The PDK used here is ASAP7 with modified .lib files: the timing, capacitance and power values were changed, while the .lef, .gds and wire RC files are unchanged. All results below are for the modified .lib, and differ from what the original PDK gives.

### src/rtl/log2_db_avg.sv
// log2_db_avg
//   Block-averages 2**AVG_LOG2 signed fixed-point log2 samples, scales the
//   mean to decibels (x 10*log10(2)), rounds half up, saturates, and queues
//   the results in a show-ahead FIFO behind a valid/ready output.
//   The input side never stalls. A finished result that finds the FIFO full
//   is dropped and flagged on overrun_o.
// Ports
//   clock      rising-edge clock
//   reset      synchronous, active-high
//   log2_i     signed log2 sample, IN_POINT fractional bits
//   valid_i    log2_i valid this cycle
//   flush_i    discard the partially accumulated block
//   db_o       signed mean level in dB, OUT_POINT fractional bits (FIFO head)
//   valid_o    db_o valid (FIFO not empty)
//   ready_i    consumer accepts db_o when valid_o & ready_i
//   overrun_o  1-cycle pulse: finished result dropped because the FIFO was full
module log2_db_avg #(
    parameter int IN_WIDTH   = 21,
    parameter int IN_POINT   = 15,
    parameter int AVG_LOG2   = 4,
    parameter int OUT_WIDTH  = 16,
    parameter int OUT_POINT  = 8,
    parameter int FIFO_DEPTH = 4
) (
    input  logic                        clock,
    input  logic                        reset,
    input  logic signed [IN_WIDTH-1:0]  log2_i,
    input  logic                        valid_i,
    input  logic                        flush_i,
    output logic signed [OUT_WIDTH-1:0] db_o,
    output logic                        valid_o,
    input  logic                        ready_i,
    output logic                        overrun_o
);

    localparam int ACC_W  = IN_WIDTH + AVG_LOG2;
    localparam int K_W    = 19;  // 18-bit unsigned constant plus a zero sign bit
    localparam int PROD_W = IN_WIDTH + K_W;
    localparam int SH     = IN_POINT + 16 - OUT_POINT;
    localparam int RW     = PROD_W + 1 - SH;
    localparam int PTR_W  = $clog2(FIFO_DEPTH);
    localparam int CNT_W  = $clog2(FIFO_DEPTH + 1);

    // 10*log10(2) in Q2.16
    localparam logic signed [K_W-1:0]    K      = 19'sd197283;
    localparam logic signed [PROD_W:0]   HALF   = {{(PROD_W-SH+1){1'b0}}, 1'b1, {(SH-1){1'b0}}};
    localparam logic signed [RW-1:0]     SAT_HI = RW'((2 ** (OUT_WIDTH - 1)) - 1);
    localparam logic signed [RW-1:0]     SAT_LO = ~SAT_HI;
    localparam logic [AVG_LOG2-1:0]      CNT_MAX = '1;
    localparam logic [CNT_W-1:0]         FULL_CNT = CNT_W'(FIFO_DEPTH);

    // Round half up at bit SH, then clamp into the OUT_WIDTH signed range.
    // The extra top bit keeps the rounding add from wrapping.
    function automatic logic signed [OUT_WIDTH-1:0] round_sat(input logic signed [PROD_W-1:0] p);
        logic signed [PROD_W:0] s;
        logic signed [RW-1:0]   r;
        s = {p[PROD_W-1], p} + HALF;
        r = RW'(s >>> SH);
        if (r > SAT_HI)
            return OUT_WIDTH'(SAT_HI);
        else if (r < SAT_LO)
            return OUT_WIDTH'(SAT_LO);
        else
            return OUT_WIDTH'(r);
    endfunction

    logic signed [ACC_W-1:0]     acc;
    logic [AVG_LOG2-1:0]         cnt;
    logic signed [ACC_W-1:0]     sample_ext;
    logic signed [ACC_W-1:0]     block_sum;

    logic signed [IN_WIDTH-1:0]  mean_p1;
    logic                        vld_p1;
    logic signed [PROD_W-1:0]    prod_p2;
    logic                        vld_p2;
    logic signed [OUT_WIDTH-1:0] res_p3;
    logic                        vld_p3;

    assign sample_ext = {{AVG_LOG2{log2_i[IN_WIDTH-1]}}, log2_i};
    assign block_sum  = acc + sample_ext;

    // ---- stage 1: accumulate, emit floor mean on the last sample of a block
    always_ff @(posedge clock) begin
        if (reset) begin
            acc    <= '0;
            cnt    <= '0;
            vld_p1 <= 1'b0;
        end else begin
            vld_p1 <= 1'b0;
            if (flush_i) begin
                // A sample arriving with flush starts the new block.
                acc <= valid_i ? sample_ext : '0;
                cnt <= valid_i ? AVG_LOG2'(1) : '0;
            end else if (valid_i) begin
                if (cnt == CNT_MAX) begin
                    acc    <= '0;
                    cnt    <= '0;
                    vld_p1 <= 1'b1;
                end else begin
                    acc <= block_sum;
                    cnt <= cnt + 1'b1;
                end
            end
        end
    end

    always_ff @(posedge clock) begin
        if (valid_i && !flush_i && cnt == CNT_MAX)
            mean_p1 <= IN_WIDTH'(block_sum >>> AVG_LOG2);
    end

    // ---- stage 2: scale to dB
    // ---- stage 3: round and saturate
    always_ff @(posedge clock) begin
        if (reset) begin
            vld_p2 <= 1'b0;
            vld_p3 <= 1'b0;
        end else begin
            vld_p2 <= vld_p1;
            vld_p3 <= vld_p2;
        end
    end

    always_ff @(posedge clock) begin
        prod_p2 <= PROD_W'(mean_p1) * PROD_W'(K);
        res_p3  <= round_sat(prod_p2);
    end

    // ---- result FIFO (show-ahead)
    logic signed [OUT_WIDTH-1:0] mem [FIFO_DEPTH];
    logic [PTR_W-1:0]            wr_ptr;
    logic [PTR_W-1:0]            rd_ptr;
    logic [CNT_W-1:0]            count;
    logic                        full;
    logic                        pop;
    logic                        push;

    assign valid_o = (count != '0);
    assign full    = (count == FULL_CNT);
    assign pop     = valid_o & ready_i;
    // A pop frees the slot in the same cycle, so full+pop still accepts.
    assign push    = vld_p3 & (~full | pop);
    assign db_o    = mem[rd_ptr];

    always_ff @(posedge clock) begin
        if (reset) begin
            wr_ptr    <= '0;
            rd_ptr    <= '0;
            count     <= '0;
            overrun_o <= 1'b0;
            for (int i = 0; i < FIFO_DEPTH; i++)
                mem[i] <= '0;
        end else begin
            overrun_o <= vld_p3 & full & ~pop;
            if (push) begin
                mem[wr_ptr] <= res_p3;
                wr_ptr      <= wr_ptr + 1'b1;
            end
            if (pop)
                rd_ptr <= rd_ptr + 1'b1;
            case ({push, pop})
                2'b10:   count <= count + 1'b1;
                2'b01:   count <= count - 1'b1;
                default: count <= count;
            endcase
        end
    end

endmodule
### config.mk
export PLATFORM = asap7
export DESIGN_NAME = log2_db_avg
export DESIGN_NICKNAME = d
export VERILOG_FILES = /design/src/rtl/log2_db_avg.sv
export SDC_FILE = /design/constraint.sdc
export NUM_CORES = 1
export LEC_CHECK = 0
export BC_NLDM_LIB_FILES = /design/modified/asap7sc7p5t_AO_RVT_FF_nldm_211120.lib /design/modified/asap7sc7p5t_INVBUF_RVT_FF_nldm_220122.lib /design/modified/asap7sc7p5t_OA_RVT_FF_nldm_211120.lib /design/modified/asap7sc7p5t_SIMPLE_RVT_FF_nldm_211120.lib /design/modified/asap7sc7p5t_SEQ_RVT_FF_nldm_220123.lib
export BUFFER_PORTS_ARGS = -buffer_cell BUFx2_ASAP7_75t_R
export CAP_MARGIN = 20
export CORE_MARGIN = 0.75
export CORE_UTILIZATION = 65
export CORNER = BC
export DETAILED_ROUTE_END_ITERATION = 7
export PLACE_DENSITY = 0.83
export REMOVE_ABC_BUFFERS = 1
export SYNTH_ARGS = -nofsm -noshare
export SYNTH_HDL_FRONTEND = slang
export SYNTH_SLANG_ARGS = --single-unit
### constraint.sdc
# times in ps, capacitances in fF
create_clock -name clock -period 1445 [get_ports clock]
set_clock_uncertainty 15 [all_clocks]
set_input_delay 216.75 -clock clock [delete_from_list [all_inputs] [get_ports clock]]
set_output_delay 216.75 -clock clock [all_outputs]
set_load 2 [all_outputs]
### asap7_excerpts/config.mk
# Excerpt of asap7/config.mk
# The design's config.mk overrides what is set with ?=.
export DONT_USE_CELLS          = *x1p*_ASAP7* *xp*_ASAP7*
export DONT_USE_CELLS          += SDF* ICG*
export IO_PLACER_H             ?= M4
export IO_PLACER_V             ?= M5
export MIN_ROUTING_LAYER       ?= M2
export MIN_CLK_ROUTING_LAYER   ?= M4
export MAX_ROUTING_LAYER       ?= M7
### asap7_excerpts/tech.lef
# Excerpt of asap7/lef/asap7_tech_1x_201209.lef
LAYER M2
  TYPE ROUTING ;
  DIRECTION HORIZONTAL ;
  WIDTH 0.018 ;
  PITCH 0.045 0.036 ;
END M2
LAYER M3
  TYPE ROUTING ;
  DIRECTION VERTICAL ;
  PITCH 0.036 ;
  WIDTH 0.018 ;
END M3
LAYER M4
  TYPE ROUTING ;
  DIRECTION HORIZONTAL ;
  PITCH 0.048 ;
  WIDTH 0.024 ;
END M4
LAYER M5
  TYPE ROUTING ;
  DIRECTION VERTICAL ;
  PITCH 0.048 ;
  WIDTH 0.024 ;
END M5
LAYER M6
  TYPE ROUTING ;
  DIRECTION HORIZONTAL ;
  PITCH 0.064 ;
  WIDTH 0.032 ;
END M6
LAYER M7
  TYPE ROUTING ;
  DIRECTION VERTICAL ;
  PITCH 0.064 ;
  WIDTH 0.032 ;
  TYPE ROUTING ;
  DIRECTION VERTICAL ;
END M7
# Excerpt of asap7/lef/asap7sc7p5t_28_R_1x_220121a.lef
SITE asap7sc7p5t
  CLASS CORE ;
  SIZE 0.054 BY 0.270 ;
END asap7sc7p5t
### asap7_excerpts/setRC.tcl
# Excerpt of asap7/setRC.tcl
# kohm/um and fF/um, for estimates until the routed wires are extracted.
set_layer_rc -layer M2 -resistance 4.62311E-02 -capacitance 1.84542E-01
set_layer_rc -layer M3 -resistance 3.63251E-02 -capacitance 1.53955E-01
set_layer_rc -layer M4 -resistance 2.03083E-02 -capacitance 1.89434E-01
set_layer_rc -layer M5 -resistance 1.93005E-02 -capacitance 1.71593E-01
set_layer_rc -layer M6 -resistance 1.18619E-02 -capacitance 1.76146E-01
set_layer_rc -layer M7 -resistance 1.25311E-02 -capacitance 1.47030E-01
set_wire_rc -signal -resistance 3.23151E-02 -capacitance 1.73323E-01
set_wire_rc -clock -resistance 5.13971E-02 -capacitance 1.44549E-01
### asap7_excerpts/modified/cells.lib
/* modified .lib: these are not the original PDK's values */
/* Excerpt of the modified library that the flow read. It holds, for a selection of cell families,
   the type with the most total area after synthesis of run 1. Some cells of the worst setup path
   after layout of run 1 are included. Some of that path's arcs have their delay table, with only
   the index points near the path's slews and loads. Where several tables fit an arc's edges, the
   slowest sets its delay; tables that set no delay on this path are left out. The other tables are
   samples, cut to their first index points. Units and nominal conditions, the same in each file,
   are given once. Everything else is left out. */
/* /design/modified/asap7sc7p5t_AO_RVT_FF_nldm_211120.lib (modified) */
library (asap7sc7p5t_AO_RVT_FF_nldm_211120) {
  delay_model : table_lookup;
  capacitive_load_unit (1,ff);
  leakage_power_unit : "1pW";
  time_unit : "1ps";
  voltage_unit : "1V";
  nom_voltage : 0.77;
  lu_table_template (delay_template_7x7_x1) {
    variable_1 : input_net_transition;
    variable_2 : total_output_net_capacitance;
  }
  cell (AO21x1_ASAP7_75t_R) {
    area : 0.08748;
    leakage_power () {
      value : 84.4756;
    }
    pin (Y) {
      direction : output;
      function : "(A1 * A2) + (B)";
      max_capacitance : 46.08;
    }
    pin (A1) {
      direction : input;
      capacitance : 0.477406;
    }
    pin (A2) {
      direction : input;
      capacitance : 0.488313;
    }
    pin (B) {
      direction : input;
      capacitance : 0.488537;
    }
  }
  cell (AO32x1_ASAP7_75t_R) {
    area : 0.11664;
    pin (Y) {
      direction : output;
      function : "(A1 * A2 * A3) + (B1 * B2)";
      max_capacitance : 46.08;
      timing () {
        related_pin : "B1";
        timing_sense : positive_unate;
        timing_type : combinational;
        when : "(A1 * A2 * !A3 * B2)";
        cell_rise (delay_template_7x7_x1) {
          index_1 ("5, 10");
          index_2 ("0.72, 1.44");
          values ( \
            "12.793, 14.9059", \
            "13.9256, 16.0341" \
          );
        }
      }
    }
    pin (A1) {
      direction : input;
      capacitance : 0.428068;
    }
    pin (A2) {
      direction : input;
      capacitance : 0.361697;
    }
    pin (A3) {
      direction : input;
      capacitance : 0.398435;
    }
    pin (B1) {
      direction : input;
      capacitance : 0.37415;
    }
    pin (B2) {
      direction : input;
      capacitance : 0.341179;
    }
  }
}
/* /design/modified/asap7sc7p5t_INVBUF_RVT_FF_nldm_220122.lib (modified) */
library (asap7sc7p5t_INVBUF_RVT_FF_nldm_211120) {
  lu_table_template (delay_template_7x7_x1) {
    variable_1 : input_net_transition;
    variable_2 : total_output_net_capacitance;
  }
  cell (BUFx2_ASAP7_75t_R) {
    area : 0.0729;
    leakage_power () {
      value : 93.9369;
    }
    pin (Y) {
      direction : output;
      function : "A";
      max_capacitance : 92.16;
      timing () {
        related_pin : "A";
        timing_sense : positive_unate;
        timing_type : combinational;
        cell_rise (delay_template_7x7_x1) {
          index_1 ("5, 10");
          index_2 ("1.44, 2.88, 5.76");
          values ( \
            "16.1696, 19.0837, 24.2511", \
            "18.1125, 21.0192, 26.1897" \
          );
        }
      }
    }
    pin (A) {
      direction : input;
      capacitance : 0.536649;
    }
  }
  cell (INVx1_ASAP7_75t_R) {
    area : 0.04374;
    leakage_power () {
      value : 35.5517;
    }
    pin (Y) {
      direction : output;
      function : "!A";
      max_capacitance : 46.08;
      timing () {
        related_pin : "A";
        timing_sense : negative_unate;
        timing_type : combinational;
        cell_fall (delay_template_7x7_x1) {
          index_1 ("20, 40, 80");
          index_2 ("1.44, 2.88");
          values ( \
            "8.22976, 11.6307", \
            "10.5435, 15.1424", \
            "13.3852, 19.457" \
          );
        }
      }
    }
    pin (A) {
      direction : input;
      capacitance : 0.663205;
    }
  }
}
/* /design/modified/asap7sc7p5t_OA_RVT_FF_nldm_211120.lib (modified) */
library (asap7sc7p5t_OA_RVT_FF_nldm_211120) {
  lu_table_template (delay_template_7x7_x1) {
    variable_1 : input_net_transition;
    variable_2 : total_output_net_capacitance;
  }
  cell (OA211x2_ASAP7_75t_R) {
    area : 0.11664;
    leakage_power () {
      value : 145.028;
    }
    pin (Y) {
      direction : output;
      function : "(A1 * B * C) + (A2 * B * C)";
      max_capacitance : 92.16;
      timing () {
        related_pin : "A1";
        timing_sense : positive_unate;
        timing_type : combinational;
        cell_rise (delay_template_7x7_x1) {
          index_1 ("5, 10, 20");
          index_2 ("1.44, 2.88");
          values ( \
            "19.5526, 22.4659", \
            "20.9865, 23.8032", \
            "23.7472, 26.6323" \
          );
        }
      }
    }
    pin (A1) {
      direction : input;
      capacitance : 0.476226;
    }
    pin (A2) {
      direction : input;
      capacitance : 0.501969;
    }
    pin (B) {
      direction : input;
      capacitance : 0.384575;
    }
    pin (C) {
      direction : input;
      capacitance : 0.39359;
    }
  }
}
/* /design/modified/asap7sc7p5t_SIMPLE_RVT_FF_nldm_211120.lib (modified) */
library (asap7sc7p5t_SIMPLE_RVT_FF_nldm_250407) {
  lu_table_template (delay_template_7x7) {
    variable_1 : input_net_transition;
    variable_2 : total_output_net_capacitance;
  }
  power_lut_template (power_template_7x7) {
    variable_1 : input_transition_time;
    variable_2 : total_output_net_capacitance;
  }
  cell (AND2x2_ASAP7_75t_R) {
    area : 0.08748;
    cell_leakage_power : 97.7868;
    leakage_power () {
      value : 97.7868;
    }
    pin (Y) {
      direction : output;
      function : "(A * B)";
      max_capacitance : 92.16;
      timing () {
        related_pin : "A";
        timing_sense : positive_unate;
        timing_type : combinational;
        cell_rise (delay_template_7x7) {
          index_1 ("10, 20");
          index_2 ("1.44, 2.88");
          values ( \
            "19.2351, 22.3197", \
            "21.3831, 24.484" \
          );
        }
      }
    }
    pin (A) {
      direction : input;
      capacitance : 0.554216;
    }
    pin (B) {
      direction : input;
      capacitance : 0.565471;
    }
  }
  cell (FAx1_ASAP7_75t_R) {
    area : 0.20412;
    cell_leakage_power : 123.615;
    leakage_power () {
      value : 123.615;
    }
    pin (CON) {
      direction : output;
      function : "(!A * !B) + (!A * !CI) + (!B * !CI)";
      max_capacitance : 46.08;
      internal_power () {
        related_pin : "CI";
        rise_power (power_template_7x7) {
          index_1 ("5, 10, 20");
          index_2 ("0.72, 1.44");
          values ( \
            "0.586348, 0.590386", \
            "0.577719, 0.584052", \
            "0.564142, 0.573378" \
          );
        }
      }
    }
    pin (SN) {
      direction : output;
      function : "(A * B * !CI) + (A * !B * CI) + (!A * B * CI) + (!A * !B * !CI)";
      max_capacitance : 46.08;
      timing () {
        related_pin : "CI";
        timing_sense : non_unate;
        timing_type : combinational;
        cell_rise (delay_template_7x7) {
          index_1 ("10, 20, 40");
          index_2 ("2.88, 5.76, 11.52");
          values ( \
            "49.3465, 81.6678, 146.113", \
            "52.1111, 84.4858, 149.025", \
            "57.4604, 90.1437, 154.764" \
          );
        }
      }
    }
    pin (A) {
      direction : input;
      capacitance : 1.53246;
    }
    pin (B) {
      direction : input;
      capacitance : 1.68148;
    }
    pin (CI) {
      direction : input;
      capacitance : 1.23847;
    }
  }
  cell (NAND2x1_ASAP7_75t_R) {
    area : 0.08748;
    cell_leakage_power : 88.3576;
    leakage_power () {
      value : 88.3576;
    }
    pin (Y) {
      direction : output;
      function : "(!A) + (!B)";
      max_capacitance : 46.08;
      timing () {
        related_pin : "A";
        timing_sense : negative_unate;
        timing_type : combinational;
        cell_rise (delay_template_7x7) {
          index_1 ("5, 10, 20");
          index_2 ("0.72, 1.44, 2.88");
          values ( \
            "6.04885, 7.61062, 10.6465", \
            "7.3273, 8.8984, 11.9549", \
            "9.58955, 11.4589, 14.6359" \
          );
        }
      }
    }
    pin (A) {
      direction : input;
      capacitance : 0.938713;
    }
    pin (B) {
      direction : input;
      capacitance : 0.940078;
    }
  }
  cell (NOR2x1_ASAP7_75t_R) {
    area : 0.08748;
    cell_leakage_power : 61.011;
    leakage_power () {
      value : 61.011;
    }
    pin (Y) {
      direction : output;
      function : "(!A * !B)";
      max_capacitance : 46.08;
      timing () {
        related_pin : "A";
        timing_sense : negative_unate;
        timing_type : combinational;
        cell_rise (delay_template_7x7) {
          index_1 ("5, 10");
          index_2 ("0.72, 1.44");
          values ( \
            "7.55087, 9.65316", \
            "8.90717, 11.0766" \
          );
        }
      }
    }
    pin (A) {
      direction : input;
      capacitance : 0.904235;
    }
    pin (B) {
      direction : input;
      capacitance : 0.916478;
    }
  }
  cell (OR3x1_ASAP7_75t_R) {
    area : 0.08748;
    cell_leakage_power : 86.64;
    leakage_power () {
      value : 86.64;
    }
    pin (Y) {
      direction : output;
      function : "(A) + (B) + (C)";
      max_capacitance : 46.08;
      timing () {
        related_pin : "A";
        timing_sense : positive_unate;
        timing_type : combinational;
        cell_rise (delay_template_7x7) {
          index_1 ("5, 10");
          index_2 ("0.72, 1.44, 2.88");
          values ( \
            "12.7815, 15.4446, 20.4362", \
            "14.582, 17.2485, 22.2497" \
          );
        }
      }
    }
    pin (A) {
      direction : input;
      capacitance : 0.607936;
    }
    pin (B) {
      direction : input;
      capacitance : 0.570264;
    }
    pin (C) {
      direction : input;
      capacitance : 0.601029;
    }
  }
  cell (XNOR2x2_ASAP7_75t_R) {
    area : 0.16038;
    cell_leakage_power : 103.425;
    leakage_power () {
      value : 103.425;
    }
    pin (Y) {
      direction : output;
      function : "(A * B) + (!A * !B)";
      max_capacitance : 92.16;
      internal_power () {
        related_pin : "B";
        rise_power (power_template_7x7) {
          index_1 ("5, 10, 20");
          index_2 ("1.44, 2.88, 5.76");
          values ( \
            "1.38376, 1.4056, 1.42413", \
            "1.37054, 1.39107, 1.41074", \
            "1.36253, 1.38347, 1.40332" \
          );
        }
      }
    }
    pin (A) {
      direction : input;
      capacitance : 1.10388;
    }
    pin (B) {
      direction : input;
      capacitance : 1.03463;
    }
  }
  cell (XOR2x2_ASAP7_75t_R) {
    area : 0.16038;
    pin (Y) {
      direction : output;
      function : "(A * !B) + (!A * B)";
      max_capacitance : 92.16;
      timing () {
        related_pin : "B";
        timing_sense : non_unate;
        timing_type : combinational;
        cell_rise (delay_template_7x7) {
          index_1 ("5, 10, 20, 40, 80, 160");
          index_2 ("1.44, 2.88");
          values ( \
            "30.6456, 34.0231", \
            "32.7558, 36.143", \
            "36.5745, 39.9587", \
            "42.2876, 45.6567", \
            "50.6159, 53.9895", \
            "62.9298, 66.3099" \
          );
        }
      }
    }
    pin (A) {
      direction : input;
      capacitance : 1.01574;
    }
    pin (B) {
      direction : input;
      capacitance : 1.10337;
    }
  }
}
/* /design/modified/asap7sc7p5t_SEQ_RVT_FF_nldm_220123.lib (modified) */
library (asap7sc7p5t_SEQ_RVT_FF_nldm_220123) {
  lu_table_template (delay_template_7x7) {
    variable_1 : input_net_transition;
    variable_2 : total_output_net_capacitance;
  }
  power_lut_template (passive_power_template_7x1) {
    variable_1 : input_transition_time;
  }
  cell (DFFHQNx1_ASAP7_75t_R) {
    area : 0.2916;
    leakage_power () {
      value : 110.01;
    }
    pin (QN) {
      direction : output;
      function : "IQN";
      max_capacitance : 46.08;
      timing () {
        related_pin : "CLK";
        timing_sense : non_unate;
        timing_type : rising_edge;
        cell_rise (delay_template_7x7) {
          index_1 ("5, 10, 20");
          index_2 ("11.52, 23.04");
          values ( \
            "48.6776, 70.5702", \
            "49.8101, 71.6944", \
            "51.657, 73.548" \
          );
        }
      }
    }
    pin (CLK) {
      direction : input;
      capacitance : 0.360187;
      internal_power () {
        when : "(!D * !QN)";
        fall_power (passive_power_template_7x1) {
          index_1 ("5, 10, 20");
          values ( \
            "0.452562, 0.448909, 0.445657" \
          );
        }
      }
    }
    pin (D) {
      direction : input;
      capacitance : 0.428731;
    }
    ff (IQN,IQNN) {
      clocked_on : "CLK";
      next_state : "!D";
    }
  }
}
(results with the modified .lib)
* Word level (Yosys, flattened, before mapping) *
Memories as Yosys holds them, arrays and structs flattened. A register that Yosys moved wholly into a read port is not among the register bits.
Index checks and enable logic that the tools add are counted.

word-level totals
  register bits after elaboration = 117
  RAM bits = 64
  bits in read-only memories = 0
  word-level logic and storage cells = 64
  bits in latches = 0
  memories kept = 1

memory list
  name  words  width  read ports  clocked after Yosys merged registers in  write ports  line  text
  mem   4      16     1           1                                        4            130   logic signed [OUT_WIDTH-1:0] mem [FIFO_DEPTH];

operators by class
  div/mod/pow operators = 0
  $mul = 1
  magnitude comparators = 2
  muxes and demuxes = 21
  bitwise operators = 8
  shift operators = 0
  reduce and logical (&&, ||, !) cells = 8
  equality and inequality tests = 4
  add/subtract/negate cells = 7

operator list
  operator                  number
  $mux W25                  4
  $add A40 B24 Y41 const B  1
  $mul A21 B19 Y40 const B  1
  $mux W16                  2
  $add A25 B21 Y25          1
  $gt A18 B16 Y1 const B    1
  $lt A18 B16 Y1 const B    1
  $reduce_or A16 Y1         1
  $mux W4                   3
  $mux W1                   8
  $mux W2                   3
  $pmux W3 S2               1
  $add A2 B1 Y2 const B     2
  $add A4 B1 Y4 const B     1
  $and A1 B1 Y1             4
  $eq A4 B4 Y1 const B      1
  $reduce_bool A2 Y1        2
  $add A3 B1 Y3 const B     1
  $eq A3 B3 Y1 const B      1
  $not A1 Y1                3
  $reduce_bool A3 Y1        1
  $reduce_or A3 Y1          1
  $sub A3 B1 Y3 const B     1
  $eq A2 B1 Y1 const B      1
  other kinds (4)           5

* Longest topological paths before layout *
Gate-level depths: netlist of run 1.

  depth after elaboration = 9
  gate-level depth with buffers = 20

* Least setup slack after synthesis of run 1 *
OpenSTA, ideal clock, no wires.

  path kind = reg2reg
  start point = register mean_p1[13]
  end point = register prod_p2[36]
  stages on the path, launching flop included = 19
  data arrival time = 550.6 ps
  buffers on the path = 2
  clock period less this slack = 576.6 ps
  path slack = 868.4 ps
  path through = DFFHQNx1 > BUFx2 > BUFx2 > XNOR2x2 > FAx1 > XOR2x2 > XNOR2x2 > XNOR2x2 > FAx1 > INVx1 > FAx1 > XOR2x2 > AND2x2 > AO32x1 > OA31x2 > OA211x2 > OA31x2 > OA21x2 > XOR2x2

on the way
  cells in the longest elaborated chain, start to end = 1

RTL lines
  item                      line  text
  start: declaration        72    logic signed [IN_WIDTH-1:0] mean_p1;
  start signal: assignment  109   mean_p1 <= IN_WIDTH'(block_sum >>> AVG_LOG2);
  $mul A21 B19 Y40          125   prod_p2 <= PROD_W'(mean_p1) * PROD_W'(K);
  end signal: assignment    125
  end: declaration          74    logic signed [PROD_W-1:0] prod_p2;

Every way passes these cells.
A chain may end at the register's enable or synchronous reset.

* Worst setup path after layout of run 1 *
Ends and elaborated chain as after synthesis.

* The excerpt's cells in the synthesized netlist of run 1 *
cells by type
  library cell      number  area of all instances (µm²)
  DFFHQNx1          160     46.656
  XNOR2x2           119     19.085
  FAx1              78      15.921
  XOR2x2            86      13.793
  OR3x1             136     11.897
  AO21x1            115     10.060
  NAND2x1           112     9.798
  NOR2x1            87      7.611
  INVx1             162     7.086
  AND2x2            76      6.648
  OA211x2           57      6.648
  BUFx2             89      6.488
  AO32x1            8       0.933
  other types (26)  334     37.092
  total             1,619   199.717

* Cell delays on the worst setup path of the routed design of run 1 *
With extracted wires. A load is pins plus wire; the timer also models wire resistance, so a delay can differ from the table's value at that load.

launch
  path kind = reg2reg
  clock arrival at the launching flip-flop = 76.6 ps

arcs
  library cell  arc      transitions  wire delay to the input (ps)  slew at the input (ps)  fanout  load capacitance (fF)  cell delay (ps)
  DFFHQNx1      CLK->QN  rise->rise   0.0                           14.5                    17      15.70                  56.9
  XNOR2x2       B->Y     rise->fall   3.6                           76.0                    1       1.45                   43.4
  FAx1          CI->SN   fall->rise   0.1                           12.6                    3       2.95                   50.5
  XOR2x2        B->Y     rise->rise   0.3                           66.9                    3       2.47                   50.2
  XNOR2x2       B->Y     rise->rise   0.2                           16.8                    1       1.24                   29.9
  XNOR2x2       B->Y     rise->fall   0.1                           11.4                    1       1.74                   34.2
  FAx1          B->CON   fall->rise   0.1                           12.1                    1       0.90                   16.6
  INVx1         A->Y     rise->fall   0.1                           30.8                    1       1.72                   10.2
  FAx1          A->SN    fall->fall   0.2                           13.0                    4       4.19                   65.8
  XOR2x2        B->Y     fall->rise   0.6                           80.2                    3       2.18                   52.3
  AND2x2        A->Y     rise->rise   0.1                           15.9                    1       0.44                   18.3
  AO32x1        B1->Y    rise->rise   0.0                           6.9                     1       0.53                   12.6
  OA31x2        B1->Y    rise->rise   0.0                           6.5                     2       1.62                   22.0
  OA211x2       A1->Y    rise->rise   0.3                           10.4                    2       2.69                   23.4
  OA31x2        A2->Y    rise->rise   0.4                           14.3                    2       1.91                   23.1
  OA21x2        A1->Y    rise->rise   0.2                           11.3                    1       1.35                   17.6
  XOR2x2        B->Y     rise->rise   0.2                           8.5                     1       0.51                   29.9

end of the path
  data arrival time = 640.2 ps
  required time = 1,499.8 ps
  path slack = 859.6 ps

(results with the modified .lib)
==> out/summary.log, run 1 <==
qor: run_status.status finished clean
qor: timing.grt_setup_unrepaired false
qor: critical_path.cp-end-kind flip-flop
qor: grt.groute.usage.overall 0.1162
qor: placement.gp_congestion 0.6187
qor: timing.setup_tns 0 ps
qor: cts.tritoncts done
qor: critical_path.list_of_cells_traversed_by_the_critical_path XNOR2x2, FAx1, XOR2x2, XNOR2x2, XNOR2x2, FAx1, INVx1, FAx1, XOR2x2, AND2x2, AO32x1, OA31x2, OA211x2, OA31x2, OA21x2, XOR2x2
qor: synth.postSynthAreaPerCell 0.1234 µm²
qor: timing.tightest_slew 185.1 ps
qor: synth.post_synth_most_frequent_cells 162 x INVx1_ASAP7_75t_R, 160 x DFFHQNx1_ASAP7_75t_R, 136 x OR3x1_ASAP7_75t_R, 119 x XNOR2x2_ASAP7_75t_R, 115 x AO21x1_ASAP7_75t_R
qor: synth.synth.yosys.warnings 1
qor: timing.timing.final.hold_violations 0
qor: floorplanning.starting_utilization_of_the_core_area 0.6606
qor: critical_path.critPathBufInv 1
qor: cts.cts_buffer_depth 2
qor: floorplanning.die_h 19.03 µm
qor: pwr.cell_area_power_density 1692 mW/mm²
qor: cts.clk_latency 79 ps
qor: cts.numCtsBuffers 17
qor: hold_path.min_to vld_p3
qor: critical_path.rr_endpoint prod_p2[36]
qor: synth.synth_simple_gate_area_frac 0.2424
qor: routing.route.vias.total 13110
qor: cts.worst_setup_hold_path_clk_slew 15 ps
qor: hold_path.hp-class flip-flop to flip-flop
qor: synth.complex_gate_fraction_of_the_synthesized_area 0.1860
qor: routing.drcViolationCount 0
qor: hold_path.hp-start vld_p2
qor: critical_path.cp_top_family XOR/XNOR gates
qor: cts.cts_post_setup_buffers_inserted 0
qor: critical_path.reg2reg_depth 16
qor: cts.cts.htree.levels 4
qor: timing.setup_violations 0
qor: grt.grt_pass1_vias 12140
qor: synth.post_synth_instance_area 199.7 µm²
qor: timing.relSlewSlack 0.4215
qor: synth.main_flop_type_after_synthesis DFFHQNx1_ASAP7_75t_R
qor: critical_path.critPathMaxStageDelay 66 ps
qor: placement.port_buffers 43
qor: critical_path.worstPathMaxFanout 17
qor: routing.antenna_left 0
qor: timing.fmaxAchievable 1708 MHz
qor: timing.slew_viol_final 0
qor: synth.synthDistinctLibCells 39
qor: pwr.leakage_power_of_the_design 0.1428 µW
qor: final_layout.finalNetCount 1698
qor: synth.part_of_the_yosys_area_used_for_sequential_elements 0.2336
qor: critical_path.start_kind flip-flop
qor: synth.yosys_register_bits 160
qor: hold_path.hold-path-cell-count 1
qor: grt.grt_max_degree 65
qor: floorplanning.floorplan.die.width 19.03 µm
qor: placement.hpwl_after_detailed_placement 2633 µm
qor: routing.drt-initial-drc-count 430
qor: synth.area_share_of_the_largest_cell_type_after_synthesis 0.2336
qor: routing.detail_route.vias_per_cell 7.562
qor: final_layout.area_overhead_vs_synth 2.723%
qor: synth.syn_inst 1619
qor: synth.synth_top_area_cell DFFHQNx1_ASAP7_75t_R
qor: synth.post_synth_main_area_contributors DFFHQNx1_ASAP7_75t_R 23%, XNOR2x2_ASAP7_75t_R 9.6%, FAx1_ASAP7_75t_R 8.0%
qor: floorplanning.std_cell_rows 64
qor: timing.final.min_clock_period 585.4 ps
qor: cts.cts_resized 0
qor: synth.adder_cell_share_of_the_synthesized_area 0.1053
qor: cts.clock_sink_count 160
qor: cts.cts-root-buf BUFx4_ASAP7_75t_R
qor: critical_path.worstPathRequired 1500 ps
qor: critical_path.r2r_slack 860 ps
qor: critical_path.timing.critical_path.slowest_stage_cell FAx1_ASAP7_75t_R
qor: synth.synth-async-reset-ratio 0
qor: pwr.ir_drop 0.8011 mV
qor: final_layout.diodes 0
qor: floorplanning.die_area 362.1 µm²
qor: cts.cts_hold_buffers 0
qor: synth.synth-xor-area-share 0.1646
qor: timing.period_share 0.4051
qor: routing.wl_per_cell 1.962 µm
qor: critical_path.worst-endpoint-arrival 640 ps
qor: grt.wire_length_of_the_first_global_routing_pass 5646 µm
qor: grt.gr-total-overflow 0
qor: synth.synthMostInstantiatedCell INVx1_ASAP7_75t_R
qor: final_layout.post-route-util 0.6786
qor: synth.combinational_family_with_the_most_area_after_synthesis simple AND/OR/NAND/NOR gates
qor: routing.firstDrtPassIters 4
qor: floorplanning.boundaryPins 44
qor: critical_path.r2r-start mean_p1[13]
qor: final_layout.layout-drive-gt1-share 0.3667
qor: floorplanning.coreArea 302.3 µm²
qor: critical_path.criticalPathCategory flip-flop to flip-flop
qor: routing.routed_wirelength 3402 µm
qor: job.cap_violations 0
## cells in the final DEF (no fill, tap or decap), types with 4 or more instances in the layout
cell / synthesis / routed
BUFx10_ASAP7_75t_R: 0 / 16
AND5x1_ASAP7_75t_R: 4 / 4
DFFHQNx1_ASAP7_75t_R: 160 / 160
AND2x2_ASAP7_75t_R: 76 / 76
AO21x1_ASAP7_75t_R: 115 / 115
OR4x1_ASAP7_75t_R: 5 / 5
OA21x2_ASAP7_75t_R: 52 / 52
BUFx2_ASAP7_75t_R: 89 / 43
AND3x1_ASAP7_75t_R: 43 / 43
AO21x2_ASAP7_75t_R: 9 / 9
AO32x1_ASAP7_75t_R: 8 / 8
XOR2x2_ASAP7_75t_R: 86 / 86
OA211x2_ASAP7_75t_R: 57 / 57
AO221x1_ASAP7_75t_R: 15 / 15
FAx1_ASAP7_75t_R: 78 / 78
INVx5_ASAP7_75t_R: 0 / 8
AO22x1_ASAP7_75t_R: 6 / 6
AND4x1_ASAP7_75t_R: 5 / 5
OR3x2_ASAP7_75t_R: 5 / 5
AOI21x1_ASAP7_75t_R: 17 / 17
NOR2x1_ASAP7_75t_R: 87 / 87
OAI21x1_ASAP7_75t_R: 53 / 53
NOR3x1_ASAP7_75t_R: 4 / 4
XNOR2x2_ASAP7_75t_R: 119 / 119
OR2x2_ASAP7_75t_R: 59 / 59
INVx1_ASAP7_75t_R: 162 / 162
MAJx2_ASAP7_75t_R: 39 / 39
NAND2x1_ASAP7_75t_R: 112 / 112
OR3x1_ASAP7_75t_R: 136 / 136
## sequential cells by signal (all words and copies together), names as in the netlist, named ones only
| signal | flops |
|---|---|
| wr_ptr | 2 |
| mean_p1 | 21 |
| vld_p3 | 1 |
| overrun_o | 1 |
| acc | 25 |
| prod_p2 | 17 |
| res_p3 | 16 |
| vld_p2 | 1 |
| mem | 64 |
| count | 3 |
| vld_p1 | 1 |
| cnt | 4 |
| rd_ptr | 2 |
## layer usage
metal	vias to the layer above	wire, µm	share of wire	GRT usage
M1	5146	-	-	-
M2	7281	1202	0.35	0.2504
M3	636	1921	0.56	0.2711
M4	50	233	0.068	0.01693
M5	0	45	0.013	0.01767
M6	0	0	0	0
M7	-	0	0	0
## power by group
| part | internal (µW) | total, µW | switching, µW |
|---|---|---|---|
| Sequential | 108 | 114 | 6.18 |
| Clock | 86.9 | 148 | 60.6 |
| Combinational | 49.0 | 85.6 | 36.5 |
| Total | 244 | 347 | 103 |
## worst max path at each step
stage | cells after the start | end | from
CTS | 18 | prod_p2[37] | mean_p1[5]
global placement | 16 | prod_p2[36] | mean_p1[13]
global route | 18 | prod_p2[37] | mean_p1[5]
floorplan | 18 | prod_p2[37] | mean_p1[5]
finish | 16 | prod_p2[36] | mean_p1[13]
detailed placement | 18 | prod_p2[37] | mean_p1[5]
## layout make-up
| cell class | count | area (µm²) |
|---|---|---|
| flip-flops and latches | 160 | 46.66 |
| fillers | 1546 | 97.18 |
| clock buffers | 19 | 3.805 |
| well taps | 128 | 3.732 |
| repair buffers | 45 | 3.310 |
| inverters | 162 | 7.086 |
| clock inverters | 12 | 1.079 |
| multi-input cells | 1208 | 139.5 |
## worst reg2reg max path, delay by kind of cell, from the launching register on
family          cells  stage delay [ps]
xor+xnor            6              245
fa+ha+maj           3              133
compound gates      5              100
flops               1               57
simple gates        1               18
buf+inv             1               10
## through the flow
step / cell area (µm²) / instances / setup WS [ps] / hold WS [ps] / power [µW]
detailed placement: 200.3 / 1703 / 859.3 / 10.06 / 203.1
floorplan: 193.2 / 1530 / 893.1 / 9.546 / 191.0
global route: 205.2 / 1734 / 836.2 / 6.867 / 357.2
global placement: 200.3 / 1703 / 869.5 / 9.830 / 201.9
CTS: 205.2 / 1734 / 859.9 / 6.881 / 348.5
finish: 205.2 / 1734 / 859.6 / 6.740 / 347.1
## kinds of logic after synthesis
group | Yosys count
fa+ha+maj | 117
simple gates | 542
flops | 160
buf+inv | 251
compound gates | 344
xor+xnor | 205
No activity file was read; power rests on OpenSTA's default activity.
==> run 2: changes to the inputs <==
--- a/config.mk
+++ b/config.mk
@@ -9,10 +9,10 @@
 export BUFFER_PORTS_ARGS = -buffer_cell BUFx2_ASAP7_75t_R
 export CAP_MARGIN = 20
 export CORE_MARGIN = 0.75
-export CORE_UTILIZATION = 65
+export CORE_UTILIZATION = 57
 export CORNER = BC
 export DETAILED_ROUTE_END_ITERATION = 7
-export PLACE_DENSITY = 0.83
+export PLACE_DENSITY = 0.77
 export REMOVE_ABC_BUFFERS = 1
 export SYNTH_ARGS = -nofsm -noshare
 export SYNTH_HDL_FRONTEND = slang
==> constraint.sdc (replaced) <==
# times in ps, capacitances in fF
create_clock -name clock -period 530 [get_ports clock]
set_clock_uncertainty 15 [all_clocks]
set_input_delay 79.5 -clock clock [delete_from_list [all_inputs] [get_ports clock]]
set_output_delay 79.5 -clock clock [all_outputs]
set_load 2 [all_outputs]
(results with the modified .lib)
==> out/summary.log, run 2 (synthesis results as in run 1) <==
qor: run_status.status complete, but fails checks
qor: run_status.violations negative setup slack
qor: timing.timing.final.hold_violations 0 [unchanged]
qor: placement.placedInstanceArea 206.5 µm² [+3.1%]
qor: job.cap_violations 0 [unchanged]
qor: routing.drcViolationCount 0 [unchanged]
qor: routing.route.vias.total 13380 [+2.0%]
qor: pwr.ir_drop 3.492 mV [+340%]
qor: timing.setup_violations 1 [+1]
qor: cts.tritoncts done
qor: cts.cts_buffer_depth 2 [unchanged]
qor: pwr.cell_area_power_density 4515 mW/mm² [+170%]
qor: final_layout.diodes 0 [unchanged]
qor: final_layout.post-route-util 0.6166 [-0.06201]
qor: critical_path.worst-endpoint-arrival 587 ps [-53 ps]
qor: grt.grt_pass1_vias 12300 [+1.3%]
qor: critical_path.cp_top_family compound AO/OA/AOI/OAI gates
qor: grt.wire_length_of_the_first_global_routing_pass 5801 µm [+2.7%]
qor: floorplanning.die_area 408.8 µm² [+13%]
qor: final_layout.nFillCells 1711 [+11%]
qor: floorplanning.boundaryPins 44 [unchanged]
qor: critical_path.criticalPathCategory flip-flop to flip-flop
qor: routing.drt-initial-drc-count 359 [-17%]
qor: final_layout.largest_register_ff_count 64 [unchanged]
qor: timing.relSlewSlack 0.4708 [+0.04928]
qor: routing.routed_wirelength 3593 µm [+5.6%]
qor: placement.port_buffers 43 [unchanged]
qor: placement.gp_congestion 0.5937 [-4.0%]
qor: cts.cts-root-buf BUFx4_ASAP7_75t_R
qor: routing.wl_m3 2024 µm [+5.4%]
qor: critical_path.critPathBufInv 4 [+3]
qor: cts.clk_latency 81 ps [about the same]
qor: final_layout.layout-drive-gt1-share 0.4014 [+0.03467]
qor: cts.worst_setup_hold_path_clk_slew 17 ps [+2 ps]
qor: final_layout.largest_registers mem: 64 flops, acc: 25 flops, mean_p1: 21 flops
qor: critical_path.worstPathMaxFanout 9 [-8]
qor: timing.tightest_slew 169.4 ps [-15.77 ps]
qor: critical_path.worstPathRequired 587 ps [-913 ps]
qor: timing.setup_tns -0.5507 ps [-0.5507 ps]
qor: cts.clock_sink_count 160 [unchanged]
qor: grt.gr-total-overflow 0 [unchanged]
qor: timing.slew_viol_final 0 [unchanged]
qor: placement.numPlacedInstances 1772 [+4.1%]
qor: routing.antenna_left 0 [unchanged]
qor: final_layout.layoutNonFillerInstCount 1827 [+5.4%]
qor: grt.groute.usage.overall 0.1079 [-0.008290]
qor: timing.final.min_clock_period 530.6 ps [-54.85 ps]
qor: floorplanning.die_h 20.22 µm [+6.3%]
qor: critical_path.cp-end-kind flip-flop
qor: hold_path.hp-class flip-flop to flip-flop
qor: final_layout.final_cell_mix 162 x INVx1_ASAP7_75t_R, 154 x DFFHQNx1_ASAP7_75t_R, 136 x OR3x1_ASAP7_75t_R
qor: floorplanning.coreArea 348.1 µm² [+15%]
qor: final_layout.finalNetCount 1780 [+4.8%]
qor: grt.grt_max_degree 64 [-1.5%]
qor: critical_path.start_kind flip-flop
qor: critical_path.critPathMaxStageDelay 42 ps [-23 ps]
qor: final_layout.final_common_cell INVx1_ASAP7_75t_R
qor: routing.wl_per_cell 1.967 µm [+0.24%]
qor: timing.fin_worst_hold_slack 9.485 ps [+2.745 ps]
qor: final_layout.multi_input_area 139.5 µm² [unchanged]
qor: critical_path.timing.critical_path.slowest_stage_cell FAx1_ASAP7_75t_R
qor: timing.grt_setup_unrepaired true
qor: pwr.leakage_power_of_the_design 0.1567 µW [+9.8%]
qor: routing.firstDrtPassIters 5 [+1]
qor: final_layout.register_area 46.74 µm² [+0.19%]
qor: timing.fmaxAchievable 1885 MHz [+10%]
qor: critical_path.list_of_cells_traversed_by_the_critical_path BUFx4f, OR2x2, FAx1, XOR2x2, BUFx3, AO21x1, OA211x2, AO21x1, FAx1, INVx1, FAx1, BUFx3, XOR2x2, AND2x2, AO32x1, OA31x2, OA211x2, OA31x2, OA21x2, XOR2x2
qor: cts.cts.htree.levels 4 [unchanged]
qor: final_layout.top_register mem
qor: floorplanning.std_cell_rows 69 [+7.8%]
qor: floorplanning.starting_utilization_of_the_core_area 0.5738 [-0.08683]
qor: placement.hpwl_after_detailed_placement 2790 µm [+6.0%]
qor: routing.detail_route.vias_per_cell 7.323 [-3.2%]
qor: timing.period_share 1.001 [+0.5959]
qor: timing.final_critical_path_setup_slack -0.5507 ps [-860.2 ps]
qor: cts.numCtsBuffers 17 [unchanged]
qor: floorplanning.floorplan.die.width 20.22 µm [+6.3%]
qor: final_layout.area_overhead_vs_synth 7.461%
qor: final_layout.finalInstanceArea 214.6 µm² [+4.6%]
qor: routing.route.m4.wl 259 µm [+11%]
qor: routing.wirelength_m2 1262 µm [+5.0%]
-- run 2: layout make-up --
type	count	share of cell area
Multi-Input combinational cell	1208	0.6499
Sequential cell	160	0.2178
Timing Repair Buffer	127	0.05279
Inverter	162	0.03302
Tap cell	138	0.01875
Clock buffer	18	0.01719
Clock inverter	14	0.01053
-- run 2: where the power goes --
group / internal [µW] / switching [µW]
Combinational: 140 / 103
Clock: 237 / 180
Sequential: 294 / 15.2
Total: 671 / 298
-- run 2: per-stage QoR --
| stage | setup WS, ps | total power (µW) |
|---|---|---|
| finish | -0.5507 | 969.0 |
| global route | -14.85 | 997.3 |
| CTS | 0.1311 | 968.7 |
| detailed placement | -18.75 | 557.9 |
| global placement | -8.686 | 555.5 |
| floorplan | -21.85 | 520.4 |
-- run 2: worst paths after layout --
path / start / to / slack [ps] / cells past startpoint
worst max register to register: mean_p1[10] / prod_p2[36] / -0.6 / 20
worst max-delay path: mean_p1[10] / prod_p2[36] / -0.6 / 20
worst min register to register: res_p3[2] / mem[2][2] / 9 / 1
worst min-delay path: res_p3[2] / mem[2][2] / 9 / 1
-- run 2: metal layers --
layer,global-route usage,vias up,part of all wire
M7,0,-,0
M6,0,0,0.00028
M5,0.01622,2,0.013
M4,0.02226,46,0.072
M3,0.2518,594,0.56
M2,0.2262,7427,0.35
M1,-,5311,-
-- run 2: timing repair --
action | 4_1_cts | 5_1_grt
hold buffers | 0 | 0
setup endpoints to repair | 7 | 7
resized for setup | 0 | 7
setup buffers | 7 | 16
pin swaps | 11 | 50
endpoints found under the hold margin | 0 | 0
==> run 3: changes to the inputs <==
--- a/config.mk
+++ b/config.mk
@@ -14,6 +14,7 @@
 export DETAILED_ROUTE_END_ITERATION = 7
 export PLACE_DENSITY = 0.77
 export REMOVE_ABC_BUFFERS = 1
+export SETUP_SLACK_MARGIN = 2.0
 export SYNTH_ARGS = -nofsm -noshare
 export SYNTH_HDL_FRONTEND = slang
 export SYNTH_SLANG_ARGS = --single-unit
(results with the modified .lib)
==> out/summary.log, run 3 (synthesis results as in run 1) <==
qor: timing.grt_setup_unrepaired true
qor: final_layout.layout-drive-gt1-share 0.3986 [-0.002844]
qor: pwr.power.clock.fraction 0.430 [about the same]
qor: timing.fmaxAchievable 1886 MHz [about the same]
qor: timing.timing.final.hold_violations 0 [unchanged]
qor: floorplanning.floorplan.die.width 20.22 µm [unchanged]
qor: cts.clk_latency 81 ps [about the same]
qor: timing.fin_worst_hold_slack 9.142 ps [-0.3435 ps]
qor: routing.wl_per_cell 1.969 µm [+0.11%]
qor: timing.period_share 1.000 [about the same]
qor: hold_path.hp-class flip-flop to flip-flop
qor: critical_path.r2r-start mean_p1[9]
qor: critical_path.rr_endpoint prod_p2[37]
qor: grt.grt_max_degree 64 [unchanged]
qor: run_status.status complete, but fails checks
qor: routing.route.vias.total 13350 [-0.19%]
qor: routing.detail_route.vias_per_cell 7.321 [about the same]
qor: cts.cts_hold_buffers 0 [unchanged]
qor: timing.setup_tns -0.1999 ps [+0.3508 ps]
qor: floorplanning.boundaryPins 44 [unchanged]
qor: pwr.power_switching_share 0.3066 [-0.0005317]
qor: final_layout.finalNetCount 1777 [-0.17%]
qor: floorplanning.std_cell_rows 69 [unchanged]
qor: cts.numCtsBuffers 17 [unchanged]
qor: final_layout.post-route-util 0.6157 [-0.0008790]
qor: cts.worst_setup_hold_path_clk_slew 17 ps [about the same]
qor: grt.gr-total-overflow 0 [unchanged]
qor: routing.wl_m3 2026 µm [about the same]
qor: pwr.leakage_power_of_the_design 0.1563 µW [-0.25%]
qor: placement.detailedPlace.worstSlack -18.75 ps [unchanged]
qor: critical_path.worstPathMaxFanout 5 [-4]
qor: floorplanning.die_h 20.22 µm [unchanged]
qor: cts.clock_sink_count 160 [unchanged]
qor: grt.groute.usage.overall 0.1080 [about the same]
qor: critical_path.worst-endpoint-arrival 587 ps [about the same]
qor: final_layout.largest_register_ff_count 64 [unchanged]
qor: pwr.cell_area_power_density 4514 mW/mm² [about the same]
qor: timing.relSlewSlack 0.4677 [-0.003091]
qor: final_layout.area_overhead_vs_synth 7.307%
qor: timing.final.min_clock_period 530.2 ps [-0.3508 ps]
qor: timing.tightest_slew 170.3 ps [+0.9891 ps]
qor: pwr.switching_power 296.6 µW [-0.33%]
qor: critical_path.start_kind flip-flop
qor: cts.cts-root-buf BUFx4_ASAP7_75t_R
qor: routing.route.m4.wl 249 µm [-3.9%]
qor: grt.wire_length_of_the_first_global_routing_pass 5806 µm [about the same]
qor: final_layout.largest_registers mem: 64 flops, acc: 25 flops, mean_p1: 21 flops
qor: critical_path.worstSetupEndpoint prod_p2[37]
qor: routing.drt-initial-drc-count 351 [-2.2%]
qor: critical_path.reg2reg_depth 16 [-20%]
qor: timing.final_critical_path_setup_slack -0.1999 ps [+0.3508 ps]
qor: pwr.ir_drop 3.473 mV [-0.54%]
qor: cts.cts.htree.levels 4 [unchanged]
qor: critical_path.cp-end-kind flip-flop
qor: placement.hpwl_after_detailed_placement 2790 µm [unchanged]
qor: critical_path.crit_start mean_p1[9]
qor: critical_path.criticalPathCategory flip-flop to flip-flop
qor: placement.port_buffers 43 [unchanged]
qor: cts.cts_buffer_depth 2 [unchanged]
qor: run_status.violations negative setup slack
qor: routing.antenna_left 0 [unchanged]
qor: critical_path.r2r_slack -0.2 ps [about the same]
qor: routing.routed_wirelength 3591 µm [about the same]
qor: floorplanning.starting_utilization_of_the_core_area 0.5738 [unchanged]
qor: routing.drcViolationCount 0 [unchanged]
qor: final_layout.top_register mem
qor: final_layout.final_common_cell INVx1_ASAP7_75t_R
qor: job.cap_violations 0 [unchanged]
qor: pwr.p_int 670.7 µW [about the same]
qor: grt.grt_pass1_vias 12310 [+0.098%]
qor: timing.setup_violations 1 [unchanged]
qor: timing.slew_viol_final 0 [unchanged]
qor: pwr.pwr-share-seq 0.319 [about the same]
qor: floorplanning.coreArea 348.1 µm² [unchanged]
qor: cts.tritoncts done
qor: routing.wirelength_m2 1267 µm [+0.40%]
qor: final_layout.finalInstanceArea 214.3 µm² [-0.14%]
qor: placement.gp_congestion 0.5937 [unchanged]
qor: critical_path.worstPathRequired 587 ps [about the same]
qor: placement.placedInstanceArea 206.5 µm² [unchanged]
qor: floorplanning.die_area 408.8 µm² [unchanged]
qor: final_layout.final_cell_mix 162 x INVx1_ASAP7_75t_R, 157 x DFFHQNx1_ASAP7_75t_R, 136 x OR3x1_ASAP7_75t_R
qor: final_layout.diodes 0 [unchanged]
qor: pwr.combPwrFrac 0.251 [about the same]
qor: routing.firstDrtPassIters 4 [-1]
## run 3: cell types whose count changed in the layout (fill, tap and decap cells not counted), sizes merged
cell	previous run	this run
BUF	145	142
## run 3: worst min-delay path by stage
stage | start | end | slack, ps | depth (start not counted)
detailed placement | vld_p1 | vld_p2 | 10 | 1
global placement | vld_p2 | vld_p3 | 10 | 1
finish | res_p3[2] | mem[2][2] | 9 | 1
CTS | res_p3[14] | mem[2][14] | 10 | 1
floorplan | vld_p1 | vld_p2 | 10 | 1
global route | res_p3[11] | mem[2][11] | 10 | 1
## run 3: layer usage
layer | global-route usage | part of all wire | up-vias
M6 | 0 | 0 | 0
M4 | 0.02226 | 0.069 | 35
M1 | - | - | 5303
M5 | 0.01712 | 0.013 | 0
M7 | 0 | 0 | -
M2 | 0.2265 | 0.35 | 7423
M3 | 0.2512 | 0.56 | 593
## run 3: critical path: stages, from the launching register on
cell	delay, ps
DFFHQNx2_ASAP7_75t_R	36
XNOR2x2_ASAP7_75t_R	36
FAx1_ASAP7_75t_R	43
XOR2x2_ASAP7_75t_R	44
XOR2x2_ASAP7_75t_R	34
FAx1_ASAP7_75t_R	40
FAx1_ASAP7_75t_R	48
XOR2x2_ASAP7_75t_R	42
NAND2x1_ASAP7_75t_R	8
OR4x1_ASAP7_75t_R	33
AND3x1_ASAP7_75t_R	17
OA21x2_ASAP7_75t_R	14
AO221x1_ASAP7_75t_R	18
OA211x2_ASAP7_75t_R	27
OAI21x1_ASAP7_75t_R	11
AND5x1_ASAP7_75t_R	37
OR3x1_ASAP7_75t_R	17
## run 3: power groups by stage
stage                     Clock [µW]  Sequential, µW  Combinational (µW)
after floorplan                    0             318                 202
after global placement             0             318                 237
after detailed placement           0             319                 239
after CTS                        419             309                 241
after global routing             435             310                 252
final                            416             309                 243
## run 3: what timing repair did
| action | CTS | global route |
|---|---|---|
| pin swaps | 18 | 27 |
| endpoints found under the setup margin | 8 | 7 |
| resized for setup | 0 | 4 |
| setup buffers | 9 | 11 |
## run 3: through the flow
stage	cells	power [µW]
6_report	1824	967.4
5_1_grt	1824	996.6
4_1_cts	1813	968.6
3_5_place_dp	1772	557.9
3_3_place_gp	1770	555.5
2_1_floorplan	1530	520.4
## run 3: layout make-up
type / count / area [µm²]
Timing Repair Buffer: 124 / 11.07
Tap cell: 138 / 4.024
Fill cell: 1709 / 133.8
Multi-Input combinational cell: 1208 / 139.5
Sequential cell: 160 / 46.70
Clock inverter: 14 / 2.260
Inverter: 162 / 7.086
Clock buffer: 18 / 3.689
